==> config.mk <==
export PLATFORM = asap7
export DESIGN_NAME = branch_resolve_unit
export DESIGN_NICKNAME = d
export VERILOG_FILES = /design/src/rtl/branch_resolve_unit.sv
export SDC_FILE = /design/constraint.sdc
export NUM_CORES = 1
export LEC_CHECK = 0
export BUFFER_PORTS_ARGS = -buffer_cell BUFx2_ASAP7_75t_R
export CORE_MARGIN = 1
export CORE_UTILIZATION = 47
export CORNER = TC
export DETAILED_ROUTE_END_ITERATION = 8
export PLACE_DENSITY_LB_ADDON = 0.05
export SETUP_SLACK_MARGIN = 2.0
export SLEW_MARGIN = 20
export SYNTH_ARGS = -nofsm -noshare
export SYNTH_HDL_FRONTEND = slang
export SYNTH_SLANG_ARGS = --single-unit
==> constraint.sdc <==
# times in ps, capacitances in fF
create_clock -name clk -period 340 [get_ports clk]
set_input_delay 51 -clock clk [delete_from_list [all_inputs] [get_ports clk]]
set_output_delay 51 -clock clk [all_outputs]
set_load 5 [all_outputs]
==> src/rtl/branch_resolve_unit.sv <==
// branch_resolve_unit: control stage in front of fetch. Decodes the current
// instruction, keeps the ALU condition flags, resolves branches and LUT jumps,
// and runs the IDLE/RUN/DONE program state machine with halt-PC capture and
// saturating cycle and taken-transfer counters.
module branch_resolve_unit #(
  parameter int I_WIDTH   = 9,
  parameter int P_WIDTH   = 10,
  parameter int CNT_WIDTH = 16
) (
  input  logic                 clk,
  input  logic                 reset,
  input  logic                 start,
  input  logic [I_WIDTH-1:0]   instr,
  input  logic [P_WIDTH-1:0]   pc,
  input  logic                 flag_we,
  input  logic                 alu_zero,
  input  logic                 alu_neg,
  input  logic                 alu_carry,
  output logic                 branch_taken,
  output logic                 jump_taken,
  output logic [3:0]           branch_imm,
  output logic [5:0]           jump_target,
  output logic                 done,
  output logic [P_WIDTH-1:0]   halt_pc,
  output logic [2:0]           flags,
  output logic [CNT_WIDTH-1:0] cycle_count,
  output logic [CNT_WIDTH-1:0] taken_count
);

  typedef enum logic [1:0] {
    S_IDLE = 2'd0,
    S_RUN  = 2'd1,
    S_DONE = 2'd2
  } state_t;

  localparam logic [2:0] OP_BRANCH = 3'b110;
  localparam logic [2:0] OP_JUMP   = 3'b111;
  localparam logic [5:0] HALT_IDX  = 6'b111111;
  localparam logic [CNT_WIDTH-1:0] CNT_ONE = {{(CNT_WIDTH-1){1'b0}}, 1'b1};
  localparam logic [CNT_WIDTH-1:0] CNT_MAX = {CNT_WIDTH{1'b1}};

  state_t state_q, state_d;
  logic [2:0] flag_q;            // {C,N,Z}
  logic       is_branch;
  logic       is_jump_op;
  logic       is_halt;
  logic       cond_true;
  logic       in_run;
  logic       run_entry;

  // Instruction decode and branch condition against the registered flags only.
  always_comb begin
    // NOTE: combinational blocks use blocking assignments and give every
    // output a default first, so no path can leave a latch behind.
    is_branch  = 1'b0;
    is_jump_op = 1'b0;
    is_halt    = 1'b0;
    cond_true  = 1'b0;
    if (instr[8:6] == OP_BRANCH) is_branch = 1'b1;
    if (instr[8:6] == OP_JUMP) begin
      if (instr[5:0] == HALT_IDX) is_halt = 1'b1;
      else                        is_jump_op = 1'b1;
    end
    case (instr[5:4])
      2'b00:   cond_true = flag_q[0];
      2'b01:   cond_true = ~flag_q[0];
      2'b10:   cond_true = flag_q[1];
      default: cond_true = flag_q[2];
    endcase
  end

  assign in_run       = (state_q == S_RUN);
  assign branch_taken = in_run & is_branch & cond_true;
  assign jump_taken   = in_run & is_jump_op;
  assign branch_imm   = instr[3:0];
  assign jump_target  = instr[5:0];
  assign done         = (state_q == S_DONE);
  assign flags        = flag_q;
  assign run_entry    = (state_q == S_IDLE) && (state_d == S_RUN);

  // Next-state logic; a raised start always wins over a HALT in the same cycle.
  always_comb begin
    state_d = state_q;
    case (state_q)
      S_IDLE: if (!start) state_d = S_RUN;
      S_RUN: begin
        if (start)        state_d = S_IDLE;
        else if (is_halt) state_d = S_DONE;
      end
      S_DONE: if (start) state_d = S_IDLE;
      default: state_d = S_IDLE;
    endcase
  end

  // State register, condition flags and halt-PC capture.
  always_ff @(posedge clk) begin
    // NOTE: reset here is synchronous; it is sampled only on the clock edge,
    // and sequential state is always written with non-blocking assignments.
    if (reset) begin
      state_q <= S_IDLE;
      flag_q  <= 3'b000;
      halt_pc <= '0;
    end else begin
      state_q <= state_d;
      if (flag_we) flag_q <= {alu_carry, alu_neg, alu_zero};
      if (in_run && state_d == S_DONE) halt_pc <= pc;
    end
  end

  // Performance counters: cleared on entry to RUN, saturating, held otherwise.
  always_ff @(posedge clk) begin
    if (reset || run_entry) begin
      cycle_count <= '0;
      taken_count <= '0;
    end else if (in_run) begin
      if (cycle_count != CNT_MAX) cycle_count <= cycle_count + CNT_ONE;
      if ((branch_taken | jump_taken) && taken_count != CNT_MAX)
        taken_count <= taken_count + CNT_ONE;
    end
  end

endmodule

* Yosys cells after proc, flatten, opt, wreduce, memory -nomap -nowiden *
Cells that the tools add are included.

cells by class
  multiplexer cells = 11
  bitwise logic cells = 5
  equal/unequal tests = 11
  $add $sub $neg = 2
  reduce and logical (&&, ||, !) cells = 8

operators by type and width
  operator                 count
  $add A16 B1 Y16 const B  2
  $ne A16 B16 Y1 const B   2
  $mux W2                  4
  $eq A2 B1 Y1 const B     3
  $eq A2 B2 Y1 const B     3
  $eq A3 B3 Y1 const B     2
  $eq A6 B6 Y1 const B     1
  $pmux W2 S3              1
  $mux W1                  5
  $logic_not A2 Y1         2
  $reduce_and A2 Y1        2
  $and A1 B1 Y1            3
  $logic_and A1 B1 Y1      3
  $pmux W1 S3              1
  $logic_or A1 B1 Y1       1
  $not A1 Y1               1
  $or A1 B1 Y1             1

storage, ports and cells
  bits in registers = 47
  word-level logic and storage cells = 42
  output and inout bits = 58
  input port bits = 26

* Logic depth before layout (Yosys ltp) *
Gate-level depths: netlist of run 1.

  depth after elaboration = 9
  gate-level depth with buffers = 8
  mapped depth without buffers = 6

* Worst setup path before layout of run 1 *
Ideal clock, no wire load.

  kind = register to register
  from = register taken_count[0]
  to = register taken_count[7]
  period minus slack after synthesis = 330.9 ps
  arrival = 310.7 ps
  buffers on the path = 2
  path slack = 9.1 ps
  setup time = 20.2 ps
  cell stages (with the launch flop) = 9
  required time = 319.8 ps
  cells stage by stage = DFFHQNx1 OR4x1 OR4x1 OR2x2 OA211x2 BUFx6f BUFx12f NAND3x2 AND3x2

on the way
  longest elaborated chain between the ends = 3
  elaborated cells on any way between the ends = 4
  classes of those cells = add/sub: 1; eq/ne: 1; reduce/logical: 2

RTL lines
  element                                                  line  source
  start: declaration                                       27    output logic [CNT_WIDTH-1:0] taken_count
  start signal: assignment                                 118   taken_count <= taken_count + CNT_ONE;
  branches (longest 3 deep; another with $add A16 B1 Y16)  n/a

Parallel ways; which one is timed is not known.
A chain may end at the register's enable or synchronous reset.

* Worst setup path after layout of run 1 *
  from = register state_q[1]
  to = output branch_taken

on the way
  longest elaborated chain between the ends = 3

RTL lines
  element                     line  source
  start: declaration          42    state_t state_q, state_d;
  start signal: assignment    104   state_q <= state_d;
  $eq A2 B1 Y1                72    assign in_run = (state_q == S_RUN);
  $and A1 B1 Y1 (2 in a row)  73    assign branch_taken = in_run & is_branch & cond_true;
  end: declaration            19    output logic branch_taken,

Every way passes these cells.

==> results of run 1 <==
power breakdown:
part / total (uW) / internal, uW / leakage [uW] / switching [uW]
sequential: 164 / 163 / 0.0103 / 1.13
combinational: 29.8 / 11.7 / 0.0307 / 18.1
clock: 105 / 51.9 / 0.00126 / 53.4
total: 299 / 227 / 0.0423 / 72.6
path summary, 6_finish.rpt:
check | start | to
worst min-delay path | start | state_q[0]$_SDFF_PP0_
worst max register to register | taken_count[3]$_SDFFE_PP0P_ | taken_count[7]$_SDFFE_PP0P_
worst min register to register | taken_count[8]$_SDFFE_PP0P_ | taken_count[8]$_SDFFE_PP0P_
worst max-delay path | state_q[1]$_SDFF_PP0_ | branch_taken
placed cells by master (no fill, tap or decap):
cell	n
NAND2x1	20
AOI21x1	8
AO21x1	22
XNOR2x2	6
NAND3x2	1
AOI22x1	1
BUFx2	88
AND3x2	3
AND3x1	13
OA211x2	21
NOR2x1	8
AND2x2	10
BUFx10	3
NOR3x1	1
BUFx3	12
AOI211x1	1
NAND3x1	1
OAI21x1	9
OR5x1	2
OR2x2	5
OR4x1	12
OR3x1	18
DFFHQNx1	47
INVx1	63
AND5x1	1
AND4x1	4
critical path: stages (launching register included):
cell,delay (ps)
DFFHQNx1,75
INVx1,26
OR3x1,44
OR3x1,33
INVx1,9
BUFx2,27
metal layers:
layer / routed length [um] / track usage (%) / part of all wire [%] / vias to the layer above
M6: 0 / 0 / 0 / 0
M5: 32 / 2.40 / 4.7 / 0
M1: - / - / - / 1133
M7: 0 / 0 / 0 / -
M2: 262 / 16.0 / 39 / 1386
M3: 289 / 13.4 / 43 / 167
M4: 92 / 5.16 / 14 / 42
state kept, by name (all words and copies together), names as in the netlist:
name         flops
halt_pc         10
state_q          2
flags            3
taken_count     16
cycle_count     16
final cells by class:
class / instances / share of cell area [%]
multi-input combinational: 167 / 39.2
sequential: 47 / 31.6
timing repair buffer: 95 / 16.4
inverter: 63 / 6.36
tap: 62 / 4.17
clock buffer: 8 / 2.25
cells by family after synthesis:
group           after synthesis
xor+xnor                      6
simple gates                 99
compound gates               62
flops                        47
buf+inv                      81
per-stage QoR:
step / hold slack, ps / setup slack [ps] / util, % / total power, uW
after floorplan: 54.1 / 9.10 / - / 193
after global placement: 57.5 / 25.0 / 59.0 / 202
after detailed placement: 57.1 / 21.4 / 59.0 / 202
after CTS: 7.39 / 16.6 / 60.3 / 300
after global routing: 5.98 / 7.61 / 60.3 / 306
final: 9.53 / 18.6 / 60.3 / 299
==> report_table.html, run 1 <==
<table>
<tr><th>Metric</th><th>Value</th></tr>
<tr><th colspan="2">Power</th></tr>
<tr><td>Leakage</td><td>0.0423 uW</td></tr>
<tr><td>Power density over the cells</td><td>6900 nW/um^2</td></tr>
<tr><td>Worst IR drop on VDD</td><td>2.16 mV</td></tr>
<tr><th colspan="2">Layout</th></tr>
<tr><td>Post-route standard cell area excluding fillers</td><td>43.4 um^2</td></tr>
<tr><td>Fill cell count</td><td>440</td></tr>
<tr><td>Number of antenna repair diodes</td><td>0</td></tr>
<tr><td>Area of combinational cells with multiple inputs</td><td>17.0 um^2</td></tr>
<tr><td>Area occupied by registers</td><td>13.7 um^2</td></tr>
<tr><td>Number of standard cells in the layout, taps in and fillers out</td><td>442</td></tr>
<tr><td>Post-layout nets</td><td>405</td></tr>
<tr><td>Synthesis-to-layout area growth</td><td>23.7%</td></tr>
<tr><td>Fraction of final layout cells sized beyond drive strength 1</td><td>39.2%</td></tr>
<tr><th colspan="2">Synth</th></tr>
<tr><td>Post-synthesis cell count</td><td>295</td></tr>
<tr><td>Adder-cell share of the synthesized area</td><td>0%</td></tr>
<tr><td>Sequential element share of the synthesized area</td><td>39.1%</td></tr>
<tr><td>Top FF cell, synth</td><td>DFFHQNx1</td></tr>
<tr><td>Library cells used by synthesis</td><td>26</td></tr>
<tr><td>Post-Synthesis Net Count</td><td>321</td></tr>
<tr><td>Most used standard cells in the synthesized netlist</td><td>INVx1 (63), DFFHQNx1 (47), AO21x1 (22), OA211x2 (21), NAND2x1 (20)</td></tr>
<tr><td>Synthesis-stage register bit count</td><td>47</td></tr>
<tr><td>Warnings, synthesis</td><td>1</td></tr>
<tr><td>Post-Synthesis Cell Area</td><td>35.1 um^2</td></tr>
<tr><td>Synth area leader</td><td>DFFHQNx1</td></tr>
<tr><td>Top cells by area in the synthesized netlist</td><td>DFFHQNx1 (39%), INVx1 (7.9%), OA211x2 (7.0%)</td></tr>
<tr><td>Simple logic cell fraction of the synthesized area</td><td>26.7%</td></tr>
<tr><td>Fraction of post-synthesis cell area in the top cell type by area</td><td>39.1%</td></tr>
<tr><td>Main combinational cell family by area after synthesis</td><td>simple AND/OR/NAND/NOR gates</td></tr>
<tr><td>Compound-Gate Fraction of Synth Area</td><td>19.1%</td></tr>
<tr><td>Asr flop ratio synth</td><td>0%</td></tr>
<tr><td>Cell with the most instances after synthesis</td><td>INVx1</td></tr>
<tr><td>Synthesized area divided by synthesized cell count</td><td>0.119 um^2</td></tr>
<tr><td>Post-synthesis xor/xnor area fraction</td><td>2.75%</td></tr>
<tr><th colspan="2">Status</th></tr>
<tr><td>Run status</td><td>finished clean</td></tr>
<tr><th colspan="2">STA</th></tr>
<tr><td>Final total negative setup slack</td><td>0 ps</td></tr>
<tr><td>RSZ-0062 raised after global routing</td><td>no</td></tr>
<tr><td>Period utilisation layout</td><td>94.5%</td></tr>
<tr><td>Setup-failing EPs final</td><td>0</td></tr>
<tr><td>Final min period</td><td>321 ps</td></tr>
<tr><td>Maximum achievable frequency</td><td>3.11 GHz</td></tr>
<tr><td>Worst clock skew on the final layout</td><td>6.47 ps</td></tr>
<tr><td>Final hold violation count</td><td>0</td></tr>
<tr><td>Tightest Pin Transition</td><td>84.5 ps</td></tr>
<tr><td>Final Max Slew Viols</td><td>0</td></tr>
<tr><td>Relative max-transition margin</td><td>73.6%</td></tr>
<tr><th colspan="2">Routing</th></tr>
<tr><td>DRC marker count from the first detailed-route iteration</td><td>96</td></tr>
<tr><td>Wire per inst</td><td>1.53 um</td></tr>
<tr><td>Routed via count</td><td>2,728</td></tr>
<tr><td>Remaining DRCs</td><td>0</td></tr>
<tr><td>Post-Route WL</td><td>676 um</td></tr>
<tr><td>Number of antenna-violating nets in the routed design</td><td>0</td></tr>
<tr><td>Drt via density</td><td>6.17</td></tr>
<tr><td>Total iterations of the first detailed-routing run</td><td>2</td></tr>
<tr><th colspan="2">Setup path</th></tr>
<tr><td>Kind of end point of the critical path</td><td>output pin</td></tr>
<tr><td>Worst Reg-to-Reg Cells</td><td>6</td></tr>
<tr><td>Required time at the endpoint of the critical path</td><td>289 ps</td></tr>
<tr><td>Critical-path maximum fanout</td><td>4</td></tr>
<tr><td>Arrival time at the worst endpoint</td><td>270 ps</td></tr>
<tr><td>Type of the worst setup path</td><td>reg -&gt; out</td></tr>
<tr><td>Startpoint class of the critical path</td><td>register</td></tr>
<tr><td>Worst reg-to-reg setup slack</td><td>20 ps</td></tr>
<tr><th colspan="2">GRT</th></tr>
<tr><td>First-pass GRT wire length</td><td>1.11 mm</td></tr>
<tr><td>Global-route congestion overflow total</td><td>0</td></tr>
<tr><td>Number of global-route vias before repair</td><td>2,567</td></tr>
<tr><td>GRT Util Overall</td><td>7.47%</td></tr>
<tr><td>Pin count of the biggest net entering global routing</td><td>17</td></tr>
<tr><th colspan="2">Place</th></tr>
<tr><td>Half-perimeter wire length after detailed placement</td><td>541 um</td></tr>
<tr><td>Placement-stage cell area</td><td>42.4 um^2</td></tr>
<tr><td>Count of buffers inserted at the top-level ports</td><td>83</td></tr>
<tr><td>Cell total after placement</td><td>434</td></tr>
<tr><td>Weighted congestion at the end of routability-driven global placement</td><td>0.534</td></tr>
<tr><th colspan="2">Clock tree</th></tr>
<tr><td>Root Buffer Master</td><td>BUFx2</td></tr>
<tr><td>Clock transition at the registers of the reported paths</td><td>45 ps</td></tr>
<tr><td>Clock Path Buffers</td><td>2</td></tr>
<tr><td>CTS H-Tree Depth</td><td>2</td></tr>
<tr><td>TritonCTS clock tree</td><td>built</td></tr>
<tr><td>Number of instances resized during post-cts repair</td><td>0</td></tr>
<tr><td>Number of buffers created by CTS</td><td>5</td></tr>
<tr><td># clock sinks</td><td>47</td></tr>
<tr><td>Clock latency at the later pin of the worst-skew pair</td><td>57 ps</td></tr>
<tr><td>Post-CTS setup buffers</td><td>0</td></tr>
<tr><td>Hold-fix buffers at CTS</td><td>0</td></tr>
<tr><th colspan="2">Floorplanning</th></tr>
<tr><td>Number of top-level pins</td><td>84</td></tr>
<tr><td>DIE AREA</td><td>113 um^2</td></tr>
<tr><td>Core ar.</td><td>71.9 um^2</td></tr>
<tr><td>Row count</td><td>31</td></tr>
<tr><td>Overall die width</td><td>10.6 um</td></tr>
<tr><td>Height of the die</td><td>10.6 um</td></tr>
<tr><td>Effective utilization at floorplan</td><td>48.8%</td></tr>
<tr><th colspan="2">Min path</th></tr>
<tr><td>Hold WC Path Type</td><td>in -&gt; reg</td></tr>
<tr><td>Cells on Worst Hold Path</td><td>3</td></tr>
<tr><th colspan="2">Run</th></tr>
<tr><td># Max-Cap Violations</td><td>0</td></tr>
</table>
No activity file was read; power rests on OpenSTA's default activity.
==> inputs of run 2 (changes only) <==
--- a/config.mk
+++ b/config.mk
@@ -5,9 +5,10 @@
 export SDC_FILE = /design/constraint.sdc
 export NUM_CORES = 1
 export LEC_CHECK = 0
+export ABC_AREA = 1
 export BUFFER_PORTS_ARGS = -buffer_cell BUFx2_ASAP7_75t_R
 export CORE_MARGIN = 1
-export CORE_UTILIZATION = 47
+export CORE_UTILIZATION = 50
 export CORNER = TC
 export DETAILED_ROUTE_END_ITERATION = 8
 export PLACE_DENSITY_LB_ADDON = 0.05
==> run 2 against run 1 <==
  * Clock power down 15%
  * Worst hold slack worse by 5.9 ps
  * Sequential power about the same
  * Via count up 12%
  * Total power down 1.3%
  * Worst setup slack better by 14 ps
  * Critical path depth up 3
  * Non-clock buffer count down 7
  * Clock-buffer cell count down 1
  * First-iteration DRC count down 68%
  * Die area up 16%
  * Combinational power up 37%
==> report_table.html, run 2 <==
<table>
<tr><th>Metric</th><th>Value</th></tr>
<tr><th colspan="2">Synth</th></tr>
<tr><td>Library cells used by synthesis</td><td>23 (-12%)</td></tr>
<tr><td>Post-Synthesis Net Count</td><td>402 (+25%)</td></tr>
<tr><td>Post-synthesis cell count</td><td>376 (+27%)</td></tr>
<tr><td>Top FF cell, synth</td><td>DFFHQNx1</td></tr>
<tr><td>Adder-cell share of the synthesized area</td><td>0% (unchanged)</td></tr>
<tr><td>Top cells by area in the synthesized netlist</td><td>DFFHQNx1 (31%), AOI21x1 (9.4%), NOR2x1 (8.8%)</td></tr>
<tr><td>Cell with the most instances after synthesis</td><td>INVx1</td></tr>
<tr><td>Synthesized area divided by synthesized cell count</td><td>0.119 um^2 (-0.26%)</td></tr>
<tr><td>Compound-Gate Fraction of Synth Area</td><td>21.0% (+2.0 points)</td></tr>
<tr><td>Fraction of post-synthesis cell area in the top cell type by area</td><td>30.8% (-8.3 points)</td></tr>
<tr><td>Most used standard cells in the synthesized netlist</td><td>INVx1 (73), DFFHQNx1 (47), NOR2x1 (45), NAND2x1 (38), AOI21x1 (36)</td></tr>
<tr><td>Synth area leader</td><td>DFFHQNx1</td></tr>
<tr><td>Post-Synthesis Cell Area</td><td>44.6 um^2 (+27%)</td></tr>
<tr><td>Asr flop ratio synth</td><td>0% (unchanged)</td></tr>
<tr><td>Post-synthesis xor/xnor area fraction</td><td>6.12% (+3.4 points)</td></tr>
<tr><td>Warnings, synthesis</td><td>1 (unchanged)</td></tr>
<tr><td>Synthesis-stage register bit count</td><td>47 (unchanged)</td></tr>
<tr><td>Sequential element share of the synthesized area</td><td>30.8% (-8.3 points)</td></tr>
<tr><td>Simple logic cell fraction of the synthesized area</td><td>31.1% (+4.3 points)</td></tr>
<tr><td>Main combinational cell family by area after synthesis</td><td>simple AND/OR/NAND/NOR gates</td></tr>
<tr><th colspan="2">Run</th></tr>
<tr><td># Max-Cap Violations</td><td>0 (unchanged)</td></tr>
<tr><th colspan="2">Setup path</th></tr>
<tr><td>Library cell contributing the largest single delay on the critical path</td><td>DFFHQNx1</td></tr>
<tr><td>Startpoint class of the critical path</td><td>register</td></tr>
<tr><td>Type of the worst setup path</td><td>reg -&gt; reg</td></tr>
<tr><td>Kind of cell adding the most delay to the critical path</td><td>simple AND/OR/NAND/NOR gates</td></tr>
<tr><td>Count of buffer and inverter cells on the critical path</td><td>0 (-3)</td></tr>
<tr><td>Kind of end point of the critical path</td><td>register</td></tr>
<tr><td>Start point of the critical path</td><td>taken_count[0]$_SDFFE_PP0P_</td></tr>
<tr><td>Arrival time at the worst endpoint</td><td>349 ps (+79 ps)</td></tr>
<tr><td>Worst flop-to-flop path startpoint</td><td>taken_count[0]$_SDFFE_PP0P_</td></tr>
<tr><td>Delay of the slowest cell on the worst path</td><td>79 ps (+4 ps)</td></tr>
<tr><td>Crit path cell chain</td><td>NOR2x2 -&gt; NAND2x2 -&gt; NOR2x1 -&gt; NAND3x1 -&gt; NOR2x1 -&gt; NOR2x2 -&gt; NAND2x1 -&gt; AOI21x1</td></tr>
<tr><td>Critical-path maximum fanout</td><td>13 (+9)</td></tr>
<tr><td>Required time at the endpoint of the critical path</td><td>382 ps (+93 ps)</td></tr>
<tr><th colspan="2">Floorplanning</th></tr>
<tr><td>Effective utilization at floorplan</td><td>51.7% (+2.9 points)</td></tr>
<tr><td>Number of top-level pins</td><td>84 (unchanged)</td></tr>
<tr><td>Height of the die</td><td>11.4 um (+7.6%)</td></tr>
<tr><td>DIE AREA</td><td>131 um^2 (+16%)</td></tr>
<tr><td>Core ar.</td><td>86.3 um^2 (+20%)</td></tr>
<tr><td>Row count</td><td>34 (+9.7%)</td></tr>
<tr><td>Overall die width</td><td>11.4 um (+7.6%)</td></tr>
<tr><th colspan="2">GRT</th></tr>
<tr><td>First-pass GRT wire length</td><td>1.32 mm (+20%)</td></tr>
<tr><td>Global-route congestion overflow total</td><td>0 (unchanged)</td></tr>
<tr><td>GRT Util Overall</td><td>7.40% (-0.074 points)</td></tr>
<tr><td>Pin count of the biggest net entering global routing</td><td>17 (unchanged)</td></tr>
<tr><td>Number of global-route vias before repair</td><td>3,020 (+18%)</td></tr>
<tr><th colspan="2">Power</th></tr>
<tr><td>Clock share of power</td><td>30.1% (-5.1 points)</td></tr>
<tr><td>Proportion of total power due to net switching</td><td>28.2% (+3.9 points)</td></tr>
<tr><td>Sequential share of power</td><td>56.1% (+1.2 points)</td></tr>
<tr><td>Power density over the cells</td><td>5650 nW/um^2 (-18%)</td></tr>
<tr><td>Leakage</td><td>0.0456 uW (+7.8%)</td></tr>
<tr><td>Worst IR drop on VDD</td><td>2.05 mV (-5.0%)</td></tr>
<tr><td>Net switching power figure</td><td>83.2 uW (+15%)</td></tr>
<tr><td>Combinational share of power</td><td>13.8% (+3.8 points)</td></tr>
<tr><td>Cell internal power dissipation</td><td>212 uW (-6.4%)</td></tr>
<tr><th colspan="2">Routing</th></tr>
<tr><td>Routed via count</td><td>3,056 (+12%)</td></tr>
<tr><td>Remaining DRCs</td><td>0 (unchanged)</td></tr>
<tr><td>Number of antenna-violating nets in the routed design</td><td>0 (unchanged)</td></tr>
<tr><td>Post-Route WL</td><td>767 um (+13%)</td></tr>
<tr><td>Total iterations of the first detailed-routing run</td><td>2 (unchanged)</td></tr>
<tr><td>DRC marker count from the first detailed-route iteration</td><td>31 (-68%)</td></tr>
<tr><td>Wire per inst</td><td>1.47 um (-3.7%)</td></tr>
<tr><td>Drt via density</td><td>5.87 (-5.0%)</td></tr>
<tr><th colspan="2">STA</th></tr>
<tr><td>Setup-failing EPs final</td><td>0 (unchanged)</td></tr>
<tr><td>Relative max-transition margin</td><td>64.8% (-8.8 points)</td></tr>
<tr><td>Final total negative setup slack</td><td>0 ps (unchanged)</td></tr>
<tr><td>Final hold violation count</td><td>0 (unchanged)</td></tr>
<tr><td>Final Max Slew Viols</td><td>0 (unchanged)</td></tr>
<tr><td>Worst clock skew on the final layout</td><td>5.09 ps (-1.38 ps)</td></tr>
<tr><td>Tightest Pin Transition</td><td>113 ps (+28.2 ps)</td></tr>
<tr><td>Final min period</td><td>308 ps (-13.6 ps)</td></tr>
<tr><td>Maximum achievable frequency</td><td>3.25 GHz (+4.4%)</td></tr>
<tr><td>Period utilisation layout</td><td>90.5% (-4.0 points)</td></tr>
<tr><td>RSZ-0062 raised after global routing</td><td>no</td></tr>
<tr><th colspan="2">Layout</th></tr>
<tr><td>Commonest cells after routing, fill and taps aside</td><td>BUFx2 (88), INVx1 (73), DFFHQNx1 (47)</td></tr>
<tr><td>Synthesis-to-layout area growth</td><td>17.2%</td></tr>
<tr><td>Number of antenna repair diodes</td><td>0 (unchanged)</td></tr>
<tr><td>Final core utilization</td><td>60.6% (+0.23 points)</td></tr>
<tr><td>Post-layout nets</td><td>478 (+18%)</td></tr>
<tr><td>Biggest registers after layout</td><td>cycle_count (16), taken_count (16), halt_pc (10)</td></tr>
<tr><td>Fraction of final layout cells sized beyond drive strength 1</td><td>33.1% (-6.1 points)</td></tr>
<tr><td>Commonest non-fill, non-tap cell in the layout</td><td>BUFx2</td></tr>
<tr><th colspan="2">Clock tree</th></tr>
<tr><td>Clock Path Buffers</td><td>2 (unchanged)</td></tr>
<tr><td>Number of buffers created by CTS</td><td>5 (unchanged)</td></tr>
<tr><td>Hold-fix buffers at CTS</td><td>0 (unchanged)</td></tr>
<tr><td>TritonCTS clock tree</td><td>built</td></tr>
<tr><td># clock sinks</td><td>47 (unchanged)</td></tr>
<tr><td>Number of instances resized during post-cts repair</td><td>0 (unchanged)</td></tr>
<tr><td>Root Buffer Master</td><td>BUFx2</td></tr>
<tr><td>CTS H-Tree Depth</td><td>2 (unchanged)</td></tr>
<tr><td>Post-CTS setup buffers</td><td>0 (unchanged)</td></tr>
<tr><td>Clock transition at the registers of the reported paths</td><td>45 ps (about the same)</td></tr>
<tr><td>Clock latency at the later pin of the worst-skew pair</td><td>57 ps (about the same)</td></tr>
<tr><th colspan="2">Place</th></tr>
<tr><td>Weighted congestion at the end of routability-driven global placement</td><td>0.563 (+5.3%)</td></tr>
<tr><td>Half-perimeter wire length after detailed placement</td><td>628 um (+16%)</td></tr>
<tr><td>Count of buffers inserted at the top-level ports</td><td>83 (unchanged)</td></tr>
<tr><th colspan="2">Min path</th></tr>
<tr><td>Hold WC Path Type</td><td>in -&gt; reg</td></tr>
<tr><td>Hold Crit Start</td><td>pc[2]</td></tr>
<tr><th colspan="2">Status</th></tr>
<tr><td>Run status</td><td>finished clean</td></tr>
</table>
## run 2: cell types whose count changed after synthesis, moves of 11 or more
cell / before / now
NOR2x1: 8 / 45
AOI21x1: 8 / 36
OA211x2: 21 / 1
OAI21x1: 9 / 28
NAND2x1: 20 / 38
XOR2x2: 0 / 17
OR3x1: 18 / 2
OR4x1: 12 / 0
AO21x1: 22 / 11
NAND2x2: 0 / 11
## run 2: metal layers
layer  vias up  routed length [um]  global-route usage [%]
M6           0                   0                       0
M4          46                  70                    3.58
M1        1295                   -                       -
M5           0                  36                    2.52
M7           -                   0                       0
M2        1577                 315                    16.7
M3         138                 344                    13.6
## run 2: through the flow
step                      hold slack (ps)  setup WS, ps  instance area [um^2]  instances  power, uW
final                                3.64          32.2                  52.2        521        295
after global routing                0.379          14.7                  52.2        521        303
after CTS                            2.26          28.8                  52.2        521        297
after detailed placement             59.4          36.3                  51.5        513        214
after global placement               57.4          43.0                  51.5        513        214
after floorplan                      55.6          58.2                  44.6        376        204
## run 2: cell families (layout without fill, tap and decap cells)
logic type	after synthesis	in the layout
XOR/XNOR	17	17
buffers and inverters	94	171
flip-flops	47	47
AND/OR/NAND/NOR	134	134
AO/OA/AOI/OAI	84	84
## run 2: worst paths after layout
| path | end | slack (ps) | depth (start not counted) |
|---|---|---|---|
| setup / recovery | taken_count[10]$_SDFFE_PP0P_ | 32 | 8 |
| hold / removal | halt_pc[2]$_SDFFE_PP0P_ | 4 | 3 |
| setup reg to reg | taken_count[10]$_SDFFE_PP0P_ | 32 | 8 |
| hold reg to reg | cycle_count[4]$_SDFFE_PP0P_ | 57 | 1 |
## run 2: tightest hold or removal path, stage by stage
cell,delay (ps)
BUFx2,15
INVx1,8
AOI21x1,9
## run 2: area by class of cell
class,count,area (um^2)
Clock buffer,7,0.685
Multi-Input combinational cell,235,25.9
Clock inverter,1,0.0729
Timing Repair Buffer,88,6.55
Inverter,75,3.32
Sequential cell,47,13.7
Tap cell,68,1.98
Fill cell,529,34.0
## run 2: power by group through the flow
| stage | clock network, uW | logic, uW | registers, uW |
|---|---|---|---|
| after floorplan | 0 | 31.3 | 173 |
| after global placement | 0 | 40.9 | 173 |
| after detailed placement | 0 | 41.1 | 173 |
| after CTS | 90.3 | 41.2 | 166 |
| after global routing | 94.7 | 42.8 | 166 |
| final | 89.0 | 40.7 | 166 |
==> inputs of run 3 (changes only) <==
--- a/config.mk
+++ b/config.mk
@@ -8,9 +8,10 @@
 export ABC_AREA = 1
 export BUFFER_PORTS_ARGS = -buffer_cell BUFx2_ASAP7_75t_R
 export CORE_MARGIN = 1
-export CORE_UTILIZATION = 50
+export CORE_UTILIZATION = 35
 export CORNER = TC
 export DETAILED_ROUTE_END_ITERATION = 8
+export GPL_TIMING_DRIVEN = 0
 export PLACE_DENSITY_LB_ADDON = 0.05
 export SETUP_SLACK_MARGIN = 2.0
 export SLEW_MARGIN = 20
==> run 3 against run 2 <==
  * Flip-flop and latch count did not move
  * Critical path depth rose by 1
  * Sequential share of layout area fell by 0.81 points
  * Register-to-register slack improved by 9.6 ps
  * Worst hold slack improved by 1.2 ps
  * Clock-buffer cell count did not move
  * Combinational power rose by 8.4%
  * Critical path type unchanged
  * Largest power group unchanged
==> report_table.html, run 3 (synthesized netlist as in run 2, its figures left out) <==
<table>
<tr><th>Metric</th><th>Value</th></tr>
<tr><th colspan="2">Setup path</th></tr>
<tr><td>Critical-path maximum fanout</td><td>10 (-3)</td></tr>
<tr><td>Type of the worst setup path</td><td>reg -&gt; reg</td></tr>
<tr><td>Required time at the endpoint of the critical path</td><td>387 ps (+5 ps)</td></tr>
<tr><td>Library cell contributing the largest single delay on the critical path</td><td>DFFHQNx1</td></tr>
<tr><td>Worst flop-to-flop path startpoint</td><td>taken_count[0]$_SDFFE_PP0P_</td></tr>
<tr><td>Arrival time at the worst endpoint</td><td>345 ps (-4 ps)</td></tr>
<tr><td>Startpoint class of the critical path</td><td>register</td></tr>
<tr><td>Kind of cell adding the most delay to the critical path</td><td>simple AND/OR/NAND/NOR gates</td></tr>
<tr><td>Delay of the slowest cell on the worst path</td><td>74 ps (-5 ps)</td></tr>
<tr><td>Crit path cell chain</td><td>NOR2x2 -&gt; NAND2x2 -&gt; NOR2x1 -&gt; NAND3x1 -&gt; NOR2x1 -&gt; NOR2x2 -&gt; BUFx12f -&gt; NAND2x1 -&gt; AOI21x1</td></tr>
<tr><td>Count of buffer and inverter cells on the critical path</td><td>1 (+1)</td></tr>
<tr><td>Kind of end point of the critical path</td><td>register</td></tr>
<tr><td>Start point of the critical path</td><td>taken_count[0]$_SDFFE_PP0P_</td></tr>
<tr><th colspan="2">STA</th></tr>
<tr><td>Worst clock skew on the final layout</td><td>4.36 ps (-0.730 ps)</td></tr>
<tr><td>Maximum achievable frequency</td><td>3.35 GHz (+3.2%)</td></tr>
<tr><td>Tightest Pin Transition</td><td>102 ps (-10.6 ps)</td></tr>
<tr><td>Relative max-transition margin</td><td>68.1% (+3.3 points)</td></tr>
<tr><td>Final Max Slew Viols</td><td>0 (unchanged)</td></tr>
<tr><td>Final total negative setup slack</td><td>0 ps (unchanged)</td></tr>
<tr><td>Period utilisation layout</td><td>87.7% (-2.8 points)</td></tr>
<tr><td>Final hold violation count</td><td>0 (unchanged)</td></tr>
<tr><td>RSZ-0062 raised after global routing</td><td>no</td></tr>
<tr><td>Final min period</td><td>298 ps (-9.58 ps)</td></tr>
<tr><td>Setup-failing EPs final</td><td>0 (unchanged)</td></tr>
<tr><th colspan="2">Place</th></tr>
<tr><td>Half-perimeter wire length after detailed placement</td><td>688 um (+9.5%)</td></tr>
<tr><td>Count of buffers inserted at the top-level ports</td><td>83 (unchanged)</td></tr>
<tr><td>Weighted congestion at the end of routability-driven global placement</td><td>0.545 (-3.1%)</td></tr>
<tr><td>Cell total after placement</td><td>541 (+5.5%)</td></tr>
<tr><td>Placement-stage cell area</td><td>53.0 um^2 (+2.9%)</td></tr>
<tr><th colspan="2">Routing</th></tr>
<tr><td>Remaining DRCs</td><td>0 (unchanged)</td></tr>
<tr><td>Routed via count</td><td>3,065 (+0.29%)</td></tr>
<tr><td>Post-Route WL</td><td>850 um (+11%)</td></tr>
<tr><td>M2 layer wirelength in the final routing</td><td>365 um (+16%)</td></tr>
<tr><td>Wire per inst</td><td>1.55 um (+5.2%)</td></tr>
<tr><td>Routed length on M4</td><td>97 um (+39%)</td></tr>
<tr><td>Number of antenna-violating nets in the routed design</td><td>0 (unchanged)</td></tr>
<tr><td>DRC marker count from the first detailed-route iteration</td><td>23 (-26%)</td></tr>
<tr><td>Drt via density</td><td>5.58 (-4.8%)</td></tr>
<tr><td>DR WL M3</td><td>358 um (+4.1%)</td></tr>
<tr><td>Total iterations of the first detailed-routing run</td><td>4 (+2)</td></tr>
<tr><th colspan="2">Layout</th></tr>
<tr><td>Post-route standard cell area excluding fillers</td><td>53.9 um^2 (+3.2%)</td></tr>
<tr><td>Area occupied by registers</td><td>13.7 um^2 (unchanged)</td></tr>
<tr><td>Biggest registers after layout</td><td>cycle_count (16), taken_count (16), halt_pc (10)</td></tr>
<tr><td>Fill cell count</td><td>694 (+31%)</td></tr>
<tr><td>Post-layout nets</td><td>492 (+2.9%)</td></tr>
<tr><td>Number of antenna repair diodes</td><td>0 (unchanged)</td></tr>
<tr><td>Commonest non-fill, non-tap cell in the layout</td><td>BUFx2</td></tr>
<tr><td>Synthesis-to-layout area growth</td><td>21.0%</td></tr>
<tr><td>Commonest cells after routing, fill and taps aside</td><td>BUFx2 (99), INVx1 (73), DFFHQNx1 (47)</td></tr>
<tr><td>Number of standard cells in the layout, taps in and fillers out</td><td>549 (+5.4%)</td></tr>
<tr><td>Area of combinational cells with multiple inputs</td><td>25.9 um^2 (unchanged)</td></tr>
<tr><td>Fraction of final layout cells sized beyond drive strength 1</td><td>35.1% (+2.0 points)</td></tr>
<tr><th colspan="2">Clock tree</th></tr>
<tr><td>Clock Path Buffers</td><td>2 (unchanged)</td></tr>
<tr><td># clock sinks</td><td>47 (unchanged)</td></tr>
<tr><td>TritonCTS clock tree</td><td>built</td></tr>
<tr><td>Root Buffer Master</td><td>BUFx4</td></tr>
<tr><td>Number of buffers created by CTS</td><td>5 (unchanged)</td></tr>
<tr><td>Clock transition at the registers of the reported paths</td><td>30 ps (-16 ps)</td></tr>
<tr><td>CTS H-Tree Depth</td><td>2 (unchanged)</td></tr>
<tr><td>Post-CTS setup buffers</td><td>0 (unchanged)</td></tr>
<tr><td>Clock latency at the later pin of the worst-skew pair</td><td>60 ps (+4 ps)</td></tr>
<tr><td>Number of instances resized during post-cts repair</td><td>0 (unchanged)</td></tr>
<tr><td>Hold-fix buffers at CTS</td><td>0 (unchanged)</td></tr>
<tr><th colspan="2">GRT</th></tr>
<tr><td>Global-route congestion overflow total</td><td>0 (unchanged)</td></tr>
<tr><td>GRT Util Overall</td><td>6.11% (-1.3 points)</td></tr>
<tr><td>First-pass GRT wire length</td><td>1.39 mm (+4.8%)</td></tr>
<tr><td>Pin count of the biggest net entering global routing</td><td>15 (-2)</td></tr>
<tr><td>Number of global-route vias before repair</td><td>3,095 (+2.5%)</td></tr>
<tr><th colspan="2">Floorplanning</th></tr>
<tr><td>Effective utilization at floorplan</td><td>35.8% (-16 points)</td></tr>
<tr><td>DIE AREA</td><td>176 um^2 (+35%)</td></tr>
<tr><td>Overall die width</td><td>13.3 um (+16%)</td></tr>
<tr><td>Number of top-level pins</td><td>84 (unchanged)</td></tr>
<tr><td>Core ar.</td><td>124 um^2 (+44%)</td></tr>
<tr><td>Height of the die</td><td>13.3 um (+16%)</td></tr>
<tr><td>Row count</td><td>41 (+21%)</td></tr>
<tr><th colspan="2">Min path</th></tr>
<tr><td>Hold Crit Start</td><td>pc[8]</td></tr>
<tr><td>Hold WC Path Type</td><td>in -&gt; reg</td></tr>
<tr><th colspan="2">Run</th></tr>
<tr><td># Max-Cap Violations</td><td>0 (unchanged)</td></tr>
<tr><th colspan="2">Status</th></tr>
<tr><td>Run status</td><td>finished clean</td></tr>
<tr><th colspan="2">Power</th></tr>
<tr><td>Worst IR drop on VDD</td><td>3.44 mV (+67%)</td></tr>
<tr><td>Power density over the cells</td><td>5800 nW/um^2 (+2.5%)</td></tr>
<tr><td>Leakage</td><td>0.0471 uW (+3.3%)</td></tr>
</table>
-- run 3: cell count changes in the layout (fill, tap and decap cells not counted), sizes merged --
cell  before  now
BUF       95  109
-- run 3: worst min-delay path, delay by kind of cell --
kind	cells	cell delay, ps
buffers and inverters	2	23
AOI/OAI and AO/OA	1	9
-- run 3: area by class of cell --
class / count / area share (%)
flip-flops and latches: 47 / 25.4
repair buffers: 83 / 11.2
multi-input cells: 235 / 48.1
clock inverters: 1 / 0.135
clock buffers: 7 / 1.54
inverters: 75 / 6.17
plain buffers: 19 / 2.98
well taps: 82 / 4.44
-- run 3: path summary, 6_finish.rpt --
check                                               endpoint  slack, ps  depth (start not counted)
worst max register to register  taken_count[10]$_SDFFE_PP0P_         42                          9
worst max-delay path            taken_count[10]$_SDFFE_PP0P_         42                          9
worst min register to register   cycle_count[3]$_SDFFE_PP0P_         59                          1
worst min-delay path                 halt_pc[8]$_SDFFE_PP0P_          5                          3
-- run 3: stage by stage --
stage          power [uW]  util (%)  hold WS, ps  setup slack, ps
6_report              312      43.4         4.85             41.8
5_1_grt               323      43.4        0.970             25.0
4_1_cts               317      43.4         3.85             36.6
3_5_place_dp          218      42.6         59.6             37.4
3_3_place_gp          218      42.6         58.4             38.2
2_1_floorplan         204         -         55.6             58.2
-- run 3: report_power, final --
part / internal (uW) / total, uW / leakage [uW] / switching (uW)
combinational: 16.6 / 44.1 / 0.0356 / 27.5
sequential: 164 / 166 / 0.0103 / 1.82
clock: 45.6 / 102 / 0.00112 / 56.6
total: 227 / 312 / 0.0471 / 85.9
-- run 3: metal layers --
| layer | up-vias | GRT usage [%] | part of all wire (%) |
|---|---|---|---|
| M7 | - | 0 | 0 |
| M6 | 0 | 0 | 0 |
| M5 | 2 | 1.99 | 3.3 |
| M4 | 37 | 4.39 | 11 |
| M3 | 137 | 10.9 | 42 |
| M2 | 1566 | 13.0 | 43 |
| M1 | 1323 | - | - |
